--- src/rtl/clock_freq_meter.sv ---
// Gated edge counter: counts synchronized rising edges of sig_in over a fixed
// window of clk cycles, range-checks each result and tracks a lock streak.
module clock_freq_meter #(
  parameter int unsigned GATE_CYCLES = 100,
  parameter int unsigned MIN_EDGES   = 4,
  parameter int unsigned MAX_EDGES   = 6,
  parameter int unsigned LOCK_COUNT  = 3
) (
  input  logic        clk,
  input  logic        rst,
  input  logic        en,
  input  logic        sig_in,
  output logic [30:0] edge_count,
  output logic        meas_valid,
  output logic        in_range,
  output logic        locked,
  output logic [3:0]  lock_run
);

  localparam logic [30:0] GATE_LAST = 31'(GATE_CYCLES - 1);
  localparam logic [30:0] MIN_L     = 31'(MIN_EDGES);
  localparam logic [30:0] MAX_L     = 31'(MAX_EDGES);
  localparam logic [3:0]  LOCK_L    = 4'(LOCK_COUNT);
  localparam logic [30:0] ACC_MAX   = '1;

  typedef enum logic [1:0] {IDLE, MEASURE, DONE} state_t;

  state_t      state, state_nxt;
  logic        s1, s2, s3;
  logic        edge_det;
  logic [30:0] gate, acc, acc_sum;
  logic        last_gate, res_in;
  logic [3:0]  run_nxt;

  assign edge_det  = s2 & ~s3;
  assign last_gate = (state == MEASURE) && en && (gate == GATE_LAST);
  // Accumulator saturates instead of wrapping.
  assign acc_sum   = (edge_det && (acc != ACC_MAX)) ? acc + 31'd1 : acc;
  assign res_in    = (acc_sum >= MIN_L) && (acc_sum <= MAX_L);
  assign run_nxt   = !res_in ? 4'd0 : (lock_run == 4'hf) ? 4'hf : lock_run + 4'd1;

  always_ff @(posedge clk or negedge rst) begin
    if (!rst) state <= IDLE;
    else      state <= state_nxt;
  end

  always_comb begin
    state_nxt = state;
    case (state)
      IDLE:    if (en) state_nxt = MEASURE;
      MEASURE: if (!en) state_nxt = IDLE;
               else if (gate == GATE_LAST) state_nxt = DONE;
      DONE:    state_nxt = en ? MEASURE : IDLE;
      default: state_nxt = IDLE;
    endcase
  end

  always_ff @(posedge clk or negedge rst) begin
    if (!rst) begin
      s1         <= 1'b0;
      s2         <= 1'b0;
      s3         <= 1'b0;
      gate       <= '0;
      acc        <= '0;
      edge_count <= '0;
      meas_valid <= 1'b0;
      in_range   <= 1'b0;
      locked     <= 1'b0;
      lock_run   <= '0;
    end else begin
      s1         <= sig_in;
      s2         <= s1;
      s3         <= s2;
      meas_valid <= 1'b0;
      case (state)
        MEASURE: begin
          if (!en) begin
            gate <= '0;
            acc  <= '0;
          end else begin
            gate <= gate + 31'd1;
            acc  <= acc_sum;
          end
          // Results are registered on the last gate cycle so the pulse lines up with DONE.
          if (last_gate) begin
            edge_count <= acc_sum;
            meas_valid <= 1'b1;
            in_range   <= res_in;
            lock_run   <= run_nxt;
            locked     <= res_in && (run_nxt >= LOCK_L);
          end
        end
        DONE: begin
          gate <= '0;
          acc  <= {30'd0, edge_det};
        end
        default: begin
          gate <= '0;
          acc  <= '0;
        end
      endcase
    end
  end

endmodule
--- config.mk ---
export PLATFORM = ihp-sg13g2
export DESIGN_NAME = clock_freq_meter
export DESIGN_NICKNAME = d
export VERILOG_FILES = /design/src/rtl/clock_freq_meter.sv
export SDC_FILE = /design/constraint.sdc
export NUM_CORES = 1
export LEC_CHECK = 0
export BUFFER_PORTS_ARGS = -buffer_cell sg13g2_buf_2
export CAP_MARGIN = 20
export CORE_MARGIN = 17
export CORE_UTILIZATION = 60
export CTS_BUF_LIST = sg13g2_buf_4 sg13g2_buf_8
export DETAILED_ROUTE_END_ITERATION = 8
export PLACE_DENSITY = 0.78
export SLEW_MARGIN = 20
export SYNTH_ARGS = -nofsm -noshare
export SYNTH_HDL_FRONTEND = slang
export SYNTH_SLANG_ARGS = --single-unit
--- constraint.sdc ---
create_clock -name clk -period 2.03 [get_ports clk]
set_clock_uncertainty 0.1 [all_clocks]
set_input_delay 0.203 -clock clk [delete_from_list [all_inputs] [get_ports clk]]
set_output_delay 0.203 -clock clk [all_outputs]
set_load 0.005 [all_outputs]
# After elaboration in Yosys (flattened, before gate mapping)
# Cells that the tools add are included.
[totals]
register_bits = 105
input_bits = 4
out_inout_bits = 38
wordCells = 48
[classes]
n_addsub = 3
magnitude_cmp = 3
n_eq_ne = 7
muxes = 14
n_bitwise = 2
n_reduce_logical = 8
[ops]
columns = ["op", "count"]
rows = [
  ["2-to-1 mux 31 bit", 4],
  ["adder 31 x 1 -> 31 bit, second input constant", 2],
  ["one-hot mux 31 bit (2 select lines)", 1],
  ["equality test 31 x 7 -> 1 bit, second input constant", 1],
  [">= comparator 31 x 3 -> 1 bit, second input constant", 1],
  ["<= comparator 31 x 3 -> 1 bit, second input constant", 1],
  ["!= test 31 bit, second input constant", 1],
  ["2-to-1 mux 4 bit", 2],
  ["2-to-1 mux 2 bit", 3],
  ["one-hot mux 2 bit (3 select lines)", 1],
  ["logical AND 1 bit", 5],
  ["adder 4 x 1 -> 4 bit, second input constant", 1],
  ["equality test 4 bit, second input constant", 1],
  [">= comparator 4 x 2 -> 1 bit, second input constant", 1],
  ["AND reduction 2 bit", 2],
  ["2-to-1 mux 1 bit", 3],
  ["!= test 3 x 2 -> 1 bit, second input constant", 1],
  ["equality test 2 x 1 -> 1 bit, second input constant", 1],
  ["equality test 2 bit, second input constant", 1],
  ["logical NOT 2 bit", 1],
  ["!= test 2 bit, second input constant", 1],
  ["bitwise AND 1 bit", 1],
  ["inverter 1 bit", 1],
]

# Longest topological paths before layout
# Gate-level depths: netlist (run 1).
[depth]
word_depth = 9
depth_mapped = 11
mapped_depth_nobuf = 7

# Least setup slack after synthesis (run 1)
# OpenSTA, ideal clock, no wires.
[synth_timing]
kind = "reg-to-reg"
startpoint = "register gate[0]"
endpoint = "register gate[28]"
setup_ns = 0.118
t_arrival_ns = 1.421
t_required_ns = 1.812
slack_ns = 0.392
path_stages_with_launch = 11
path_buffers = 4
synth_period_minus_slack_ns = 1.638
cell_sequence = "dfrbpq_1 buf_8 and4_1 buf_4 and4_1 buf_8 nand4_1 buf_4 nor3_2 nand4_1 mux2_1"
[synth_between]
elab_chain_cells = 3
[synth_rtl]
columns = ["element", "line", "text"]
rows = [
  ["from (decl)", "31", "logic [30:0] gate, acc, acc_sum;"],
  ["from (signal assigned)", "81", "gate <= gate + 31'd1;"],
  ["adder 31 x 1 -> 31 bit", "81", ""],
  ["2-to-1 mux 31 bit", "77", "if (!en) begin"],
  ["2-to-1 mux 31 bit", "75", "case (state)"],
]
# Every way passes these cells.
# A chain may end at the register's enable or synchronous reset.

# Final worst setup path (run 1)
[layout_timing]
startpoint = "register acc[2]"
endpoint = "register lock_run[1]"
[layout_between]
elab_chain_cells = 6
word_cells_on_any_way = 8
classes_between = "1 x add/sub; 2 x order compare; 1 x eq/ne; 2 x mux; 2 x reduce/logical"
[layout_rtl]
columns = ["element", "line", "text"]
rows = [
  ["from (decl)", "31", ""],
  ["from (signal assigned)", "82", "acc <= acc_sum;"],
  ["from (signal assigned)", "95", "acc <= {30'd0, edge_det};"],
  ["branches (longest 2 deep; another with adder 31 x 1 -> 31 bit)", "-", ""],
  ["2-to-1 mux 31 bit *", "38", "assign acc_sum = (edge_det && (acc != ACC_MAX)) ? acc + 31'd1 : acc;"],
  [">= comparator 31 x 3 -> 1 bit / <= comparator 31 x 3 -> 1 bit (equally long branches)", "39", "assign res_in = (acc_sum >= MIN_L) && (acc_sum <= MAX_L);"],
  ["logical AND 1 bit *", "39", ""],
  ["2-to-1 mux 4 bit *", "40", "assign run_nxt = !res_in ? 4'd0 : (lock_run == 4'hf) ? 4'hf : lock_run + 4'd1;"],
  ["to (signal assigned)", "89", "lock_run <= run_nxt;"],
  ["to (decl)", "17", "output logic [3:0] lock_run"],
]
# Mark *: on every way between the ends.

==> metrics.txt, run 1 <==
Worst Path Arrival 2.05 ns; drt drc 0; vias per cell 6.40; Clk Latency, worst-skew pair 0.35 ns; largest area contributor in the netlist dfrbpq_1; area grow syn2layout 7.21%; die width 161 um; Power Density 382 nW/um2; GRT Overall Usage 8.35%; Worst Tran Pin Value 0.320 ns; total core area 15800 um2; die height 161 um; Post-Syn Instances 558; DRT iter0 DRCs 272; ranking of synthesized cells by area dfrbpq_1, nor2_1, xor2_1; max incr delay on CP 0.26 ns; vias in the first global route 4065; Post-synth top cells dfrbpq_1, nor2_1, nand2_1, a21oi_1, xor2_1; CP Max Fanout 7; I/O pin count 42; H-tree levels 4; Hold Slack 0.0889 ns; CTS tree done; Final Wtd Congestion 0.489; number of antenna violations at the first check in global routing 0; Post-CTS Resized 0; Max Freq 515 MHz; Final setup viols 0; Logic pwr share 1.6%; largest net degree at the start of global routing 17; delay-heaviest family, CP simple AND/OR/NAND/NOR gates; Final period util 95.7%; via count 4046; worst hold path type in -> async; DR WL/cell 24.4 um; max-fanout violation count 1; number of tapcells 0; Synth top area share 53.1%; Critical Path Start Type flip-flop; CTS root buffer buf_4; antenna fix cells 0; sequential fraction of the synthesis area 53.1%; Mapped Nets 562; DP Area 9910 um2; reg2reg setup slack 0.09 ns; Critical R2R Launch acc[2]$_DFF_PN0_; Final #Nets 631; Worst Path Buf+Inv 1; first-pass GRT wire length 25.4 mm; total routed wirelength 15.4 mm; Final Cell Area 10400 um2; placement row count 33; Setup CP Type reg -> reg; Port Buffers 41; Finished Core Util 65.7%; Final Critical Period 1.94 ns; Fin. Hold Viols 0; CTS Buf Count 17; Synth Flop Type dfrbpq_1; cell leakage power 387 nW; clock-pin transition on the worst setup and hold timing paths 0.04 ns; Yosys cell types 34; drt pass-1 iters 4; Worst Path Required 2.14 ns; Worst Reg2Reg Path Length in Cells 8; most frequent cell after synthesis dfrbpq_1; grt ovf 0; Sw Share 13.8%; Switch Pwr 0.546 mW; Placed Instances 604; Ys Warns 1; clk sinks 105; cell internal pwr 3.42 mW; average size of a mapped cell 17.4 um2; sequential share of power 70.6%; post-route ant nets 0; Worst IR Drop VDD 5030 uV; fillers 793; final std cells w/o fill 632; final HPWL from detailed placement 11.8 mm; Crit-path slowest cell dfrbpq_1; critical path endpoint category flip-flop; Initial Utilization 61.3%; setup tns final 0 ns; status finished with violations; buffer levels on the longest clock path 2; failing checks fanout limit; layout cell share with drive strength beyond 1 11.2%; #FFs+latches synth 105; max-cap violation count 0; die area 26000 um2; CP Cell Sequence and4_2, nand3_1, nor3_2, a22oi_1, nor4_2, nand4_1, buf_1, o21ai_1; RR Endpoint lock_run[1]$_DFFE_PN0P_; Clock power frac 27.8%; Mapped Area 9690 um2; Final Max Slew Viols 0; Slew headroom 87.2%
metal layers:
metal / wire, um / GRT usage (%)
Metal5: 3 / 0
Metal4: 507 / 0.331
Metal2: 8710 / 22.6
Metal3: 6220 / 11.8
state kept, by name, summed over array words and instances, names as in the netlist:
register    cells
state           2
in_range        1
acc            31
s3              1
s1              1
lock_run        4
s2              1
edge_count     31
locked          1
meas_valid      1
gate           31
stage by stage:
step	worst slack [ns]	power [mW]
6_report	0.0878	3.96
4_1_cts	0.125	3.99
5_1_grt	-0.0287	4.08
2_1_floorplan	0.392	2.86
3_5_place_dp	0.138	2.89
3_3_place_gp	0.200	2.89
layout by cell type (no fill, tap or decap), types with 5 or more instances in the layout:
cell / netlist / final
nor4_1: 8 / 8
and3_1: 9 / 9
and2_1: 19 / 19
nand3_1: 29 / 29
xor2_1: 30 / 30
and4_1: 8 / 8
a22oi_1: 6 / 6
nand3b_1: 5 / 5
nor3_1: 12 / 12
buf_1: 18 / 47
nor2_1: 98 / 98
buf_8: 7 / 17
nand4_1: 19 / 19
xnor2_1: 22 / 22
dfrbpq_1: 105 / 105
nand2_1: 45 / 45
inv_1: 11 / 18
o21ai_1: 20 / 20
buf_2: 7 / 43
a21oi_1: 36 / 36
power groups by stage:
stage | clock, mW | combinational (mW) | sequential (mW)
2_1_floorplan | 0 | 0.0232 | 2.83
3_3_place_gp | 0 | 0.0600 | 2.83
3_5_place_dp | 0 | 0.0614 | 2.83
4_1_cts | 1.12 | 0.0638 | 2.80
5_1_grt | 1.21 | 0.0708 | 2.80
6_report | 1.10 | 0.0629 | 2.80
kinds of logic (layout without fill, tap and decap cells):
family          Yosys count  after routing  share of synthesized area, %
compound gates           66             66                          6.46
xor+xnor                 52             52                          7.79
buf+inv                  54            128                          5.97
flops                   105            105                          53.1
mux                       4              4                         0.749
simple gates            277            277                          26.0
final cells by class:
class | instances | area, um2 | share of cell area (%)
Inverter | 11 | 59.9 | 0.576
Clock inverter | 7 | 38.1 | 0.367
Sequential cell | 105 | 5140 | 49.5
Clock buffer | 17 | 392 | 3.77
Multi-Input combinational cell | 399 | 3970 | 38.2
Timing Repair Buffer | 93 | 787 | 7.58
how the worst max path moves through the flow:
stage | start | to | slack, ns | depth (start not counted)
after global routing | acc[11]$_DFF_PN0_ | in_range$_DFFE_PN0P_ | -0.03 | 8
after floorplan | gate[0]$_DFF_PN0_ | gate[28]$_DFF_PN0_ | 0.39 | 10
after detailed placement | acc[11]$_DFF_PN0_ | lock_run[1]$_DFFE_PN0P_ | 0.14 | 8
after global placement | acc[11]$_DFF_PN0_ | lock_run[1]$_DFFE_PN0P_ | 0.20 | 8
final | acc[2]$_DFF_PN0_ | lock_run[1]$_DFFE_PN0P_ | 0.09 | 8
after CTS | acc[11]$_DFF_PN0_ | lock_run[1]$_DFFE_PN0P_ | 0.13 | 8
timing repair:
| item | in CTS | in global routing |
|---|---|---|
| endpoints found under the setup margin | 0 | 6 |
| endpoints found under the hold margin | 2 | 0 |
| hold buffers | 2 | 0 |
| setup buffers | 0 | 2 |
Power figures use the tool's default switching activity.
==> inputs of run 2 (changes only) <==
--- a/config.mk
+++ b/config.mk
@@ -5,9 +5,9 @@
 export SDC_FILE = /design/constraint.sdc
 export NUM_CORES = 1
 export LEC_CHECK = 0
+export ABC_AREA = 0
 export BUFFER_PORTS_ARGS = -buffer_cell sg13g2_buf_2
 export CAP_MARGIN = 20
-export CORE_MARGIN = 17
 export CORE_UTILIZATION = 60
 export CTS_BUF_LIST = sg13g2_buf_4 sg13g2_buf_8
 export DETAILED_ROUTE_END_ITERATION = 8
==> run 2 against run 1 <==
  * Critical path type unchanged
  * Sequential share of layout area down 0.36 points
  * Maximum frequency up 2.4%
  * Register-to-register slack better by 0.05 ns
  * Hold slack better by 0.0065 ns
  * The flow still finishes with violations (fanout limit)
  * Largest power group unchanged
  * Cell area up 0.73%
  * Via count up 0.94%
==> metrics.txt, run 2 (synthesis results as in run 1) <==
status finished with violations; failing checks fanout limit; CTS Buf Count 17 (unchanged); number of antenna violations at the first check in global routing 0 (unchanged); Port Buffers 41 (unchanged); number of tapcells 0 (unchanged); Worst Tran Pin Value 0.286 ns (-0.0348 ns); PnR worst setup slack 0.133 ns (+0.0456 ns); CP Max Fanout 8 (+1); final std cells w/o fill 634 (+0.32%); Initial Utilization 61.3% (unchanged); max incr delay on CP 0.25 ns (about the same); vias per cell 6.44 (+0.62%); critical path endpoint category flip-flop; Final period util 93.4% (-2.2 points); most frequent cells in the layout dfrbpq_1, nor2_1, nand2_1, buf_1, buf_2; CTS tree done; area grow syn2layout 7.99%; max-fanout violation count 1 (unchanged); first-pass GRT wire length 25.4 mm (+0.22%); via count 4084 (+0.94%); Worst Path Required 2.13 ns (about the same); placement row count 33 (unchanged); Power Density 378 nW/um2 (-0.92%); drt drc 0 (unchanged); CP dominant cell by count nand4_1; vias in the first global route 4123 (+1.4%); cell leakage power 392 nW (+1.3%); Setup CP Type reg -> reg; Slew headroom 88.6% (+1.4 points); Worst IR Drop VDD 4860 uV (-3.3%); clock-pin transition on the worst setup and hold timing paths 0.04 ns (about the same); buffer levels on the longest clock path 2 (unchanged); Top Registers acc (31), edge_count (31), gate (31); fillers 738 (-6.9%); Critical Path Start Type flip-flop; DR WL/cell 24.3 um (-0.55%); CTS root buffer buf_4; Final #Nets 633 (+0.32%); die width 162 um (+0.62%); H-tree levels 4 (unchanged); DRT iter0 DRCs 233 (-14%); I/O pin count 42 (unchanged); CP Cell Sequence and3_1, nand4_1, buf_2, or3_1, or4_1, a22oi_1, nand4_1, buf_1, o21ai_1; largest net degree at the start of global routing 17 (unchanged); Final Max Slew Viols 0 (unchanged); Final setup viols 0 (unchanged); Max Freq 527 MHz (+2.4%); Final Wtd Congestion 0.481 (-1.6%); Worst Path Arrival 2.00 ns (-0.05 ns); grt ovf 0 (unchanged); total routed wirelength 15.4 mm (-0.24%); clk sinks 105 (unchanged); final HPWL from detailed placement 11.9 mm (+0.59%); Placed Instances 603 (-0.17%); die height 162 um (+0.62%); layout cell share with drive strength beyond 1 12.0% (+0.75 points); worst hold path type reg -> reg; die area 26300 um2 (+1.2%); Fin. Hold Viols 0 (unchanged); total core area 15800 um2 (unchanged); post-route ant nets 0 (unchanged); Final Critical Period 1.90 ns (-0.0456 ns); max-cap violation count 0 (unchanged); crit path launch acc[13]$_DFF_PN0_; commonest non-fill, non-tap cell in the layout dfrbpq_1; GRT Overall Usage 8.17% (-0.19 points); drt pass-1 iters 4 (unchanged); worst hold start s1$_DFF_PN0_; pre-CTS setup slack 0.150 ns (+0.0116 ns); Clk Latency, worst-skew pair 0.34 ns (about the same); Critical R2R Launch acc[13]$_DFF_PN0_; antenna fix cells 0 (unchanged); Crit-path slowest cell dfrbpq_1
==> run 2: changes by cell type in the layout (fill, tap and decap cells not counted), sizes merged <==
cell,delta
dlygate4sd3,+1
buf,+1
==> run 2: path summary, 6_finish.rpt <==
| check | endpoint | cells after the start | slack (ns) |
|---|---|---|---|
| worst max-delay path | lock_run[3]$_DFFE_PN0P_ | 9 | 0.13 |
| worst min-delay path | s2$_DFF_PN0_ | 0 | 0.1 |
| worst max register to register | lock_run[3]$_DFFE_PN0P_ | 9 | 0.13 |
| worst min register to register | s2$_DFF_PN0_ | 0 | 0.1 |
| max in group asynchronous | acc[20]$_DFF_PN0_ | 4 | 0.91 |
| min in group asynchronous | gate[0]$_DFF_PN0_ | 2 | 0.37 |
==> run 2: worst max-delay path, delay by kind of cell, from the launching register on <==
family / cells / cell delay, ns
AOI/OAI and AO/OA: 2 / 0.21
DFF: 1 / 0.25
and+or+nand+nor: 5 / 0.93
buffers and inverters: 2 / 0.28
==> run 2: layout make-up <==
cell class | instances | area, um2 | share of cell area (%)
multi-input combinational | 399 | 3990 | 38.1
clock buffer | 17 | 392 | 3.74
timing repair buffer | 95 | 846 | 8.08
inverter | 11 | 59.9 | 0.572
sequential | 105 | 5140 | 49.1
clock inverter | 7 | 38.1 | 0.364
==> run 2: metal layers <==
| layer | vias up | global-route usage, % | wire, um |
|---|---|---|---|
| Metal5 | - | 0 | 12 |
| Metal4 | 2 | 0 | 585 |
| Metal1 | 2118 | - | - |
| Metal3 | 104 | 12.5 | 6430 |
| Metal2 | 1860 | 21.2 | 8380 |
==> run 2: where the power goes <==
| group | internal, mW | total [mW] | switching, mW |
|---|---|---|---|
| combinational | 0.0175 | 0.0643 | 0.0468 |
| sequential | 2.80 | 2.80 | 0.00388 |
| clock | 0.605 | 1.09 | 0.486 |
| total | 3.42 | 3.96 | 0.537 |
==> run 2: repair_timing <==
item | 4_1_cts | 5_1_grt
setup buffers | 0 | 4
hold endpoints to repair | 3 | 0
gates resized for setup | 0 | 2
hold buffers | 3 | 0
setup endpoints to repair | 0 | 6
==> run 2: through the flow <==
stage	util [%]	hold WS, ns	total power, mW	setup TNS, ns	instance area, um2
floorplan	-	0.0836	2.86	0	9690
global placement	62.9	0.0851	2.89	0	9940
detailed placement	62.9	0.0869	2.89	0	9940
CTS	65.9	0.0968	3.98	0	10400
global route	66.2	0.103	4.06	-0.000735	10500
finish	66.2	0.0954	3.96	0	10500
==> inputs of run 3 (changes only) <==
--- a/config.mk
+++ b/config.mk
@@ -8,10 +8,10 @@
 export ABC_AREA = 0
 export BUFFER_PORTS_ARGS = -buffer_cell sg13g2_buf_2
 export CAP_MARGIN = 20
-export CORE_UTILIZATION = 60
+export CORE_UTILIZATION = 56
 export CTS_BUF_LIST = sg13g2_buf_4 sg13g2_buf_8
 export DETAILED_ROUTE_END_ITERATION = 8
-export PLACE_DENSITY = 0.78
+export PLACE_DENSITY = 0.74
 export SLEW_MARGIN = 20
 export SYNTH_ARGS = -nofsm -noshare
 export SYNTH_HDL_FRONTEND = slang
==> run 3 against run 2 <==
  * The flow still finishes with violations (fanout limit)
  * Power rose by 0.20%
  * Register-to-register slack better by 0.02 ns
  * Combinational power is 1% lower
  * Worst setup slack improved by 0.017 ns
  * Routed wire length increased by 2.5%
  * Via count barely moved
  * Critical path type unchanged
  * Highest routed layer unchanged
==> metrics.txt, run 3 (synthesis results as in run 1) <==
Top Metal Used Metal5; die width 167 um (+2.8%); max-fanout violation count 1 (unchanged); Final Max Slew Viols 0 (unchanged); grt ovf 0 (unchanged); max-cap violation count 0 (unchanged); Port Buffers 41 (unchanged); placement row count 34 (+3.0%); delay-heaviest family, CP simple AND/OR/NAND/NOR gates; WL Metal3 6.54 mm (+1.7%); drt pass-1 iters 4 (unchanged); drt drc 0 (unchanged); GRT Overall Usage 7.77% (-0.39 points); area occupied by multi-input gates 3970 um2 (-0.45%); total core area 16800 um2 (+6.5%); most frequent cells in the layout dfrbpq_1, nor2_1, nand2_1; DRT iter0 DRCs 302 (+30%); status finished with violations; Final setup viols 0 (unchanged); Final #Nets 628 (-0.79%); vias in the first global route 4023 (-2.4%); Crit-path slowest cell a22oi_1; worst hold path type in -> async; clock-pin transition on the worst setup and hold timing paths 0.04 ns (about the same); Post-CTS Resized 0 (unchanged); layout cell share with drive strength beyond 1 11.6% (-0.38 points); unrepaired setup endpoints after global routing false; area grow syn2layout 7.08%; Final Critical Period 1.88 ns (-0.0168 ns); Routed Metal2 length 8.67 mm (+3.5%); DR WL/cell 25.1 um (+3.3%); setup tns final 0 ns (unchanged); Worst Path Required 2.13 ns (about the same); commonest non-fill, non-tap cell in the layout dfrbpq_1; Worst Path Buf+Inv 0 (-2); max incr delay on CP 0.29 ns (+0.04 ns); Hold Slack 0.0291 ns (-0.0663 ns); Final Wtd Congestion 0.545 (+13%); Final period util 92.6% (-0.83 points); Worst IR Drop VDD 3350 uV (-31%); final HPWL from detailed placement 12.0 mm (+1.2%); Max Freq 532 MHz (+0.89%); largest net degree at the start of global routing 17 (unchanged); buffer levels on the longest clock path 2 (unchanged); total routed wirelength 15.8 mm (+2.5%); Setup CP Type reg -> reg; Top Registers acc (31), edge_count (31), gate (31); Worst Path Arrival 1.98 ns (-0.02 ns); CTS tree done; Worst Tran Pin Value 0.448 ns (+0.162 ns); fillers 854 (+16%); critical path endpoint category flip-flop; Fin. Hold Viols 0 (unchanged); Power Density 382 nW/um2 (+1.1%); CTS root buffer buf_4; CP Cell Sequence nand4_1, nor4_2, and4_1, o21ai_1, a22oi_1, nand3_1, o21ai_1; Slew headroom 82.1% (-6.5 points); CTS Buf Count 17 (unchanged); die height 167 um (+2.8%); clk sinks 105 (unchanged); Initial Utilization 57.6% (-3.8 points); first-pass GRT wire length 25.2 mm (-0.76%); post-route ant nets 0 (unchanged); CP dominant cell by count o21ai_1; Critical Path Start Type flip-flop; vias per cell 6.50 (+0.89%); wire length on Metal4 568 um (-2.9%); failing checks fanout limit; via count 4088 (+0.098%); Seq. cell area 5140 um2 (unchanged); number of tapcells 0 (unchanged); I/O pin count 42 (unchanged); cell leakage power 455 nW (+16%); Clk Latency, worst-skew pair 0.34 ns (about the same); die area 27700 um2 (+5.6%); number of antenna violations at the first check in global routing 0 (unchanged); H-tree levels 4 (unchanged); CP Max Fanout 6 (-2); antenna fix cells 0 (unchanged)
-- run 3: cell count changes in the layout (fill, tap and decap cells not counted), sizes merged --
cell	change
buf	-4
dlygate4sd3	-1
-- run 3: final cells by class --
| cell class | instances | area share (%) |
|---|---|---|
| sequential | 105 | 49.6 |
| clock buffer | 17 | 3.78 |
| multi-input combinational | 399 | 38.3 |
| clock inverter | 7 | 0.367 |
| timing repair buffer | 90 | 7.47 |
| inverter | 11 | 0.577 |
-- run 3: power breakdown --
part	total [mW]	switching (mW)	internal (mW)
Clock	1.10	0.496	0.605
Sequential	2.80	0.00396	2.80
Combinational	0.0634	0.0474	0.0159
-- run 3: worst paths after layout --
kind | from | slack (ns) | to | depth (start not counted)
max | acc[24]$_DFF_PN0_ | 0.15 | locked$_DFFE_PN0P_ | 7
min | rst | 0.03 | gate[9]$_DFF_PN0_ | 1
max reg2reg | acc[24]$_DFF_PN0_ | 0.15 | locked$_DFFE_PN0P_ | 7
min reg2reg | s1$_DFF_PN0_ | 0.10 | s2$_DFF_PN0_ | 0
max in group asynchronous | rst | 1.23 | edge_count[1]$_DFFE_PN0P_ | 3
min in group clk | s1$_DFF_PN0_ | 0.10 | s2$_DFF_PN0_ | 0
-- run 3: what timing repair did --
| action | 4_1_cts | 5_1_grt |
|---|---|---|
| setup buffers | 0 | 1 |
| endpoints found under the setup margin | 0 | 6 |
| hold endpoints to repair | 2 | 0 |
| hold buffers | 2 | 0 |
-- run 3: metrics by stage --
| step | cells | setup slack [ns] | utilization (%) | total power [mW] | instance area, um2 |
|---|---|---|---|---|---|
| after CTS | 628 | 0.0244 | 61.5 | 3.98 | 10400 |
| after floorplan | 558 | 0.392 | - | 2.86 | 9690 |
| after detailed placement | 602 | 0.0537 | 58.8 | 2.89 | 9900 |
| after global placement | 602 | 0.148 | 58.8 | 2.89 | 9900 |
| after global routing | 629 | 0.0271 | 61.6 | 4.07 | 10400 |
| final | 629 | 0.150 | 61.6 | 3.96 | 10400 |
-- run 3: worst reg2reg max path: stages, from the launching register on --
cell and delay [ns]:
dfrbpq_1 0.24, nand4_1 0.23, nor4_2 0.28, and4_1 0.25, o21ai_1 0.09, a22oi_1 0.29, nand3_1 0.15, o21ai_1 0.11
-- run 3: layer usage --
layer / vias up / global-route usage, %
Metal5: - / 0
Metal3: 111 / 11.2
Metal1: 2109 / -
Metal2: 1866 / 20.8
Metal4: 2 / 0.295
